<file path="config.mk">
export PLATFORM = asap7
export DESIGN_NAME = aer_event_sender
export DESIGN_NICKNAME = d
export VERILOG_FILES = /design/src/rtl/aer_event_sender.sv
export SDC_FILE = /design/constraint.sdc
export NUM_CORES = 1
export LEC_CHECK = 0
export BUFFER_PORTS_ARGS = -buffer_cell BUFx2_ASAP7_75t_R
export CORE_ASPECT_RATIO = 1.1
export CORE_MARGIN = 1
export CORE_UTILIZATION = 35
export CORNER = WC
export CTS_CLUSTER_DIAMETER = 5
export DETAILED_ROUTE_END_ITERATION = 7
export SLEW_MARGIN = 30
export SYNTH_ARGS = -nofsm -noshare
export SYNTH_HDL_FRONTEND = slang
export SYNTH_SLANG_ARGS = --single-unit
export TNS_END_PERCENT = 30
</file>
<file path="constraint.sdc">
# times in ps, capacitances in fF
create_clock -name CLK -period 570 [get_ports CLK]
set_clock_uncertainty 20 [all_clocks]
set_input_delay 85.5 -clock CLK [delete_from_list [all_inputs] [get_ports CLK]]
set_output_delay 85.5 -clock CLK [all_outputs]
set_load 3 [all_outputs]
</file>
<file path="src/rtl/aer_event_sender.sv">
// rtl/aer_event_sender.sv - 4-phase AER link driver between the ROC pixel encoder and the SNN core
//
// Takes each index reported by the pixel encoder and sends it to the SNN core
// over a 10-bit AER link with a 4-phase REQ/ACK handshake. The block also
// stalls the encoder while a transfer is in flight, synchronises the
// asynchronous ACK, aborts stuck handshakes, and keeps event/error status.
//
// Ports:
//   CLK              in   system clock, rising edge
//   RST              in   synchronous active-low reset
//   EVT_VALID        in   encoder strobe (single- or multi-cycle)
//   EVT_DATA         in   encoder index, valid one cycle after the strobe starts
//   AERIN_CTRL_BUSY  out  stall to encoder (combinational)
//   AEROUT_ADDR      out  AER address, held from capture until the next capture
//   AEROUT_REQ       out  AER request, registered
//   AEROUT_ACK       in   AER acknowledge, asynchronous
//   EVT_SENT_CNT     out  completed handshakes, saturating
//   ERR_TIMEOUT      out  sticky, a handshake was aborted
//   ERR_OVERRUN      out  sticky, a new strobe arrived while busy
//   CLR_STATUS       in   clears the counter and both error flags

module aer_event_sender #(
    parameter int ADDR_BITS      = 10,
    parameter int SYNC_STAGES    = 2,
    parameter int TIMEOUT_CYCLES = 1023,
    parameter int CNT_BITS       = 16
) (
    input  logic                 CLK,
    input  logic                 RST,
    input  logic                 EVT_VALID,
    input  logic [ADDR_BITS-1:0] EVT_DATA,
    output logic                 AERIN_CTRL_BUSY,
    output logic [ADDR_BITS-1:0] AEROUT_ADDR,
    output logic                 AEROUT_REQ,
    input  logic                 AEROUT_ACK,
    output logic [CNT_BITS-1:0]  EVT_SENT_CNT,
    output logic                 ERR_TIMEOUT,
    output logic                 ERR_OVERRUN,
    input  logic                 CLR_STATUS
);

    localparam int                   TMO_BITS = $clog2(TIMEOUT_CYCLES + 1);
    // The counter starts at 0 on entry, so the last permitted cycle is at TIMEOUT_CYCLES-1.
    localparam logic [TMO_BITS-1:0]  TMO_LAST = TMO_BITS'(TIMEOUT_CYCLES - 1);
    localparam logic [CNT_BITS-1:0]  CNT_MAX  = '1;

    typedef enum logic [1:0] {
        S_IDLE   = 2'd0,
        S_LATCH  = 2'd1,
        S_REQ    = 2'd2,
        S_ACK_HI = 2'd3
    } state_t;

    state_t                 state;
    logic [SYNC_STAGES-1:0] ack_sync;
    logic [TMO_BITS-1:0]    tmo_cnt;
    logic                   evt_valid_q;

    logic                   ack_s;
    logic                   evt_rise;
    logic                   tmo_hit;
    logic                   hs_done;
    logic                   hs_abort;
    logic                   overrun;

    always_comb begin
        ack_s    = ack_sync[SYNC_STAGES-1];
        // Only a fresh strobe (low on the previous cycle) is an event; a held
        // level must drop for a cycle before it can start another one.
        evt_rise = EVT_VALID & ~evt_valid_q;
        tmo_hit  = (tmo_cnt == TMO_LAST);
        hs_done  = (state == S_ACK_HI) && !ack_s;
        hs_abort = ((state == S_REQ)    && !ack_s && tmo_hit) ||
                   ((state == S_ACK_HI) &&  ack_s && tmo_hit);
        overrun  = (state != S_IDLE) && evt_rise;
    end

    // Busy must reach the encoder in the same cycle as its strobe.
    assign AERIN_CTRL_BUSY = (state != S_IDLE) || ((state == S_IDLE) && EVT_VALID);

    // ACK synchroniser and strobe edge history.
    always_ff @(posedge CLK) begin
        if (!RST) begin
            ack_sync    <= '0;
            evt_valid_q <= 1'b0;
        end else begin
            ack_sync    <= {ack_sync[SYNC_STAGES-2:0], AEROUT_ACK};
            evt_valid_q <= EVT_VALID;
        end
    end

    // Handshake FSM with registered REQ/ADDR; the timeout counter restarts on
    // every state change.
    always_ff @(posedge CLK) begin
        if (!RST) begin
            state       <= S_IDLE;
            tmo_cnt     <= '0;
            AEROUT_REQ  <= 1'b0;
            AEROUT_ADDR <= '0;
        end else begin
            case (state)
                S_IDLE: begin
                    tmo_cnt    <= '0;
                    AEROUT_REQ <= 1'b0;
                    if (evt_rise) begin
                        state <= S_LATCH;
                    end
                end
                S_LATCH: begin
                    // The encoder registers its index one cycle after the strobe.
                    AEROUT_ADDR <= EVT_DATA;
                    AEROUT_REQ  <= 1'b1;
                    tmo_cnt     <= '0;
                    state       <= S_REQ;
                end
                S_REQ: begin
                    if (ack_s) begin
                        AEROUT_REQ <= 1'b0;
                        tmo_cnt    <= '0;
                        state      <= S_ACK_HI;
                    end else if (tmo_hit) begin
                        AEROUT_REQ <= 1'b0;
                        tmo_cnt    <= '0;
                        state      <= S_IDLE;
                    end else begin
                        tmo_cnt <= tmo_cnt + 1'b1;
                    end
                end
                S_ACK_HI: begin
                    if (!ack_s) begin
                        tmo_cnt <= '0;
                        state   <= S_IDLE;
                    end else if (tmo_hit) begin
                        tmo_cnt <= '0;
                        state   <= S_IDLE;
                    end else begin
                        tmo_cnt <= tmo_cnt + 1'b1;
                    end
                end
                default: begin
                    AEROUT_REQ <= 1'b0;
                    tmo_cnt    <= '0;
                    state      <= S_IDLE;
                end
            endcase
        end
    end

    // Status: a clear in the same cycle as an update wins.
    always_ff @(posedge CLK) begin
        if (!RST) begin
            EVT_SENT_CNT <= '0;
            ERR_TIMEOUT  <= 1'b0;
            ERR_OVERRUN  <= 1'b0;
        end else if (CLR_STATUS) begin
            EVT_SENT_CNT <= '0;
            ERR_TIMEOUT  <= 1'b0;
            ERR_OVERRUN  <= 1'b0;
        end else begin
            if (hs_done && (EVT_SENT_CNT != CNT_MAX)) begin
                EVT_SENT_CNT <= EVT_SENT_CNT + 1'b1;
            end
            if (hs_abort) begin
                ERR_TIMEOUT <= 1'b1;
            end
            if (overrun) begin
                ERR_OVERRUN <= 1'b1;
            end
        end
    end

endmodule

</file>
==> flow_results.xml <==
<?xml version="1.0" encoding="UTF-8"?>
<metrics>
  <group name="status">
    <metric name="status" unit="">complete, no violations</metric>
  </group>
  <group name="yosys">
    <metric name="synth_cell_types" unit="">26</metric>
    <metric name="asyncSetResetFlopFracSynth" unit="">0</metric>
    <metric name="synthesis.area" unit="sq um">29.39</metric>
    <metric name="yosys.cell_count.top_type" unit="">DFFHQNx1_ASAP7_75t_R</metric>
    <metric name="synth_largest_type_area_fraction" unit="">0.4365</metric>
    <metric name="synth_commonest_cells" unit="">DFFHQNx1_ASAP7_75t_R (44), INVx1_ASAP7_75t_R (35), BUFx2_ASAP7_75t_R (19)</metric>
    <metric name="synth_simple_gate_area_frac" unit="">0.2366</metric>
    <metric name="ys_ff_latch" unit="">44</metric>
    <metric name="synth.largest_area_cell" unit="">DFFHQNx1_ASAP7_75t_R</metric>
    <metric name="postSynthAreaPerCell" unit="sq um">0.1267</metric>
    <metric name="synthesis.instances" unit="">232</metric>
    <metric name="synthesis.nets" unit="">247</metric>
    <metric name="predominant_post_synthesis_flop_cell" unit="">DFFHQNx1_ASAP7_75t_R</metric>
    <metric name="synth_xor_area_frac" unit="">0.02778</metric>
    <metric name="largest_family_of_logic_cells_by_synthesized_area" unit="">simple AND/OR/NAND/NOR gates</metric>
    <metric name="adder_cell_fraction_of_synth_area" unit="">0</metric>
    <metric name="synth_compound_area_frac" unit="">0.1801</metric>
    <metric name="synth_warnings" unit="">1</metric>
    <metric name="yosys-top-cells-area" unit="">DFFHQNx1_ASAP7_75t_R (44%), OA211x2_ASAP7_75t_R (6.7%), INVx1_ASAP7_75t_R (5.2%), OAI21x1_ASAP7_75t_R (4.8%), BUFx2_ASAP7_75t_R (4.7%)</metric>
    <metric name="seq_area_frac_synth" unit="">0.4365</metric>
  </group>
  <group name="sta">
    <metric name="setup_viol_count_final" unit="">0</metric>
    <metric name="tightest_slew" unit="ps">157.6</metric>
    <metric name="timing.final.hold_violations" unit="">0</metric>
    <metric name="rsz0062_at_grt" unit="">false</metric>
    <metric name="fin_crit_sh" unit="">0.8649</metric>
    <metric name="clock.fmax" unit="MHz">2029</metric>
    <metric name="count_of_pins_over_their_slew_limit" unit="">0</metric>
    <metric name="fin_setup_tns" unit="ps">0</metric>
    <metric name="slew_headroom" unit="">0.5075</metric>
    <metric name="final_period_minus_worst_setup_slack" unit="ps">493.0</metric>
  </group>
  <group name="critical_path">
    <metric name="worstSetupStartpoint" unit="">EVT_SENT_CNT[1]$_SDFFE_PP0P_</metric>
    <metric name="crit_path_top_delay_cell" unit="">DFFHQNx1_ASAP7_75t_R</metric>
    <metric name="worst-path-max-fanout" unit="">10</metric>
    <metric name="worst_ep_required_time" unit="ps">620</metric>
    <metric name="cp-end-kind" unit="">register</metric>
    <metric name="regToRegStartpoint" unit="">EVT_SENT_CNT[1]$_SDFFE_PP0P_</metric>
    <metric name="worst-endpoint-arrival" unit="ps">543</metric>
    <metric name="max_stage_delay" unit="ps">110</metric>
    <metric name="critical_path_class" unit="">register to register</metric>
    <metric name="setup.worst_path.start_class" unit="">register</metric>
    <metric name="crit_chain" unit="">OR3x2, OR4x2, OR4x1, OAI21x1, AND3x2</metric>
    <metric name="worst-path-buf-inv" unit="">0</metric>
    <metric name="cpLargestDelayFamily" unit="">simple AND/OR/NAND/NOR gates</metric>
  </group>
  <group name="clocking">
    <metric name="cts.reportedPaths.clkPinSlew" unit="ps">65</metric>
    <metric name="cts-resized-gates" unit="">0</metric>
    <metric name="htreeDepth" unit="">2</metric>
    <metric name="cts_post_setup_buffers_inserted" unit="">0</metric>
    <metric name="numCtsBuffers" unit="">5</metric>
    <metric name="clk_latency" unit="ps">83</metric>
    <metric name="cts.sink_count" unit="">44</metric>
    <metric name="cts.path.max_buffers" unit="">2</metric>
    <metric name="cts_tree" unit="">done</metric>
    <metric name="clock_tree_root_buffer_cell" unit="">BUFx2_ASAP7_75t_R</metric>
  </group>
  <group name="detailed_routing">
    <metric name="antenna_left" unit="">0</metric>
    <metric name="wl" unit="um">467</metric>
    <metric name="detail_route.iter0.violations" unit="">83</metric>
    <metric name="avgRoutedWirePerCell" unit="um">1.402</metric>
    <metric name="route.detailed.drc" unit="">0</metric>
    <metric name="post_drt_via_cell_ratio" unit="">5.748</metric>
    <metric name="drt-pass1-iter-count" unit="">2</metric>
    <metric name="vias" unit="">1914</metric>
  </group>
  <group name="power_and_ir_drop">
    <metric name="vdd.ir_drop.worst" unit="mV">1.040</metric>
    <metric name="cellPowerDensity" unit="nW/um^2">4018</metric>
    <metric name="p_leak" unit="nW">427.7</metric>
    <metric name="power.total" unit="uW">134.7</metric>
  </group>
  <group name="floorplanning">
    <metric name="floorplan.die_area" unit="sq um">124.7</metric>
    <metric name="floorplan.rows" unit="">35</metric>
    <metric name="starting_utilization_of_the_core_area" unit="">0.3578</metric>
    <metric name="fp.dieW" unit="um">10.74</metric>
    <metric name="core_area" unit="sq um">82.16</metric>
    <metric name="chipHeight" unit="um">11.61</metric>
    <metric name="pin_count" unit="">45</metric>
  </group>
  <group name="placed_design">
    <metric name="globalplace.congestion" unit="">0.5132</metric>
    <metric name="dpl.hpwl" unit="um">349.3</metric>
    <metric name="placement.io_buffers" unit="">44</metric>
  </group>
  <group name="grt">
    <metric name="gr-total-overflow" unit="">0</metric>
    <metric name="vias_in_the_first_global_route" unit="">1869</metric>
    <metric name="track_usage" unit="">0.04863</metric>
    <metric name="first_pass_grt_wire_length" unit="um">798</metric>
    <metric name="largest_net_degree_at_the_start_of_global_routing" unit="">20</metric>
  </group>
  <group name="min_path">
    <metric name="type_of_the_tightest_min_delay_check" unit="">primary input to register</metric>
    <metric name="hold_start" unit="">EVT_VALID</metric>
  </group>
  <group name="finish">
    <metric name="antenna-diode-count" unit="">0</metric>
    <metric name="areaGrowthSynthToFinish" unit="%">14.09</metric>
    <metric name="design.final.nets" unit="">277</metric>
    <metric name="finish.utilization" unit="">0.4082</metric>
    <metric name="layout-drive-gt1-share" unit="">0.3992</metric>
  </group>
  <group name="run">
    <metric name="max_cap_violations" unit="">0</metric>
  </group>
</metrics>
## what timing repair did
item                       CTS  global route
hold buffers                 1             0
setup endpoints to repair    0             0
hold endpoints to repair     1             0
## sequential cells by signal (all words and copies together) (netlist names)
register	count
EVT_SENT_CNT	16
AEROUT_ADDR	10
ack_sync	2
AEROUT_REQ	1
evt_valid_q	1
ERR_OVERRUN	1
state	2
ERR_TIMEOUT	1
tmo_cnt	10
## worst reg2reg max path, stage by stage (launching register included)
cell and delay [ps]:
DFFHQNx1_ASAP7_75t_R 110, OR3x2_ASAP7_75t_R 75, OR4x2_ASAP7_75t_R 92, OR4x1_ASAP7_75t_R 109
OAI21x1_ASAP7_75t_R 30, AND3x2_ASAP7_75t_R 44
## logic make-up after synthesis
group	Yosys count
compound gates	49
buf+inv	58
simple gates	76
flops	44
xor+xnor	5
## where the power goes
group,total [mW],internal (mW),switching (mW)
clock network,0.0376,0.0148,0.0229
registers,0.0770,0.0756,0.00123
logic,0.0201,0.00983,0.00999
## stage by stage
stage | cells | worst slack (ps) | hold slack (ps) | cell area (sq um)
after floorplan | 232 | 88.60 | 56.29 | 29.39
after global placement | 324 | 85.00 | 61.85 | 32.75
after detailed placement | 324 | 80.45 | 62.02 | 32.75
after CTS | 333 | 76.32 | 5.842 | 33.53
after global routing | 333 | 59.42 | 1.250 | 33.53
final | 333 | 77.03 | 8.496 | 33.53
## layer usage
metal / vias to the layer above / global-route usage / wire, um / share of wire
M7: - / 0 / 0 / 0
M6: 0 / 0 / 0 / 0
M5: 0 / 0.02766 / 31 / 0.066
M4: 34 / 0.01787 / 30 / 0.064
M3: 71 / 0.08675 / 212 / 0.45
M2: 1000 / 0.1089 / 192 / 0.41
M1: 809 / - / - / -
## worst paths after layout
| check | cells after the start | endpoint | slack (ps) |
|---|---|---|---|
| worst min-delay path | 2 | evt_valid_q$_SDFF_PN0_ | 8 |
| worst min register to register | 1 | ERR_OVERRUN$_SDFFE_PP0P_ | 61 |
| worst max-delay path | 5 | EVT_SENT_CNT[13]$_SDFFE_PP0P_ | 77 |
| worst max register to register | 5 | EVT_SENT_CNT[13]$_SDFFE_PP0P_ | 77 |
## layout by cell type (no fill, tap or decap)
| master | synthesis | final |
|---|---|---|
| AOI21x1_ASAP7_75t_R | 3 | 3 |
| OA21x2_ASAP7_75t_R | 3 | 3 |
| XOR2x2_ASAP7_75t_R | 2 | 2 |
| AND2x2_ASAP7_75t_R | 11 | 11 |
| OR5x2_ASAP7_75t_R | 1 | 1 |
| NOR2x1_ASAP7_75t_R | 5 | 5 |
| OR2x4_ASAP7_75t_R | 2 | 2 |
| AO32x1_ASAP7_75t_R | 1 | 1 |
| BUFx10_ASAP7_75t_R | 0 | 1 |
| OR4x1_ASAP7_75t_R | 3 | 3 |
| AND3x2_ASAP7_75t_R | 2 | 2 |
| OR3x2_ASAP7_75t_R | 1 | 1 |
| BUFx2_ASAP7_75t_R | 19 | 52 |
| DFFHQNx1_ASAP7_75t_R | 44 | 44 |
| OR3x1_ASAP7_75t_R | 12 | 12 |
| AO21x1_ASAP7_75t_R | 13 | 13 |
| OR2x2_ASAP7_75t_R | 8 | 8 |
| OA211x2_ASAP7_75t_R | 17 | 17 |
| INVx3_ASAP7_75t_R | 0 | 1 |
| OR5x1_ASAP7_75t_R | 2 | 2 |
| AND3x1_ASAP7_75t_R | 12 | 12 |
| NAND2x1_ASAP7_75t_R | 15 | 15 |
| XNOR2x2_ASAP7_75t_R | 2 | 2 |
| XNOR2x1_ASAP7_75t_R | 1 | 1 |
| OAI21x1_ASAP7_75t_R | 12 | 12 |
| INVx1_ASAP7_75t_R | 35 | 35 |
| OR4x2_ASAP7_75t_R | 2 | 2 |
## area by class of cell
cell class,count,area [sq um]
fillers,431,48.62
multi-input cells,130,13.06
flip-flops and latches,44,12.83
repair buffers,46,3.353
well taps,70,2.041
inverters,35,1.531
clock buffers,7,0.6415
clock inverters,1,0.07290
Power figures use the tool's default switching activity.
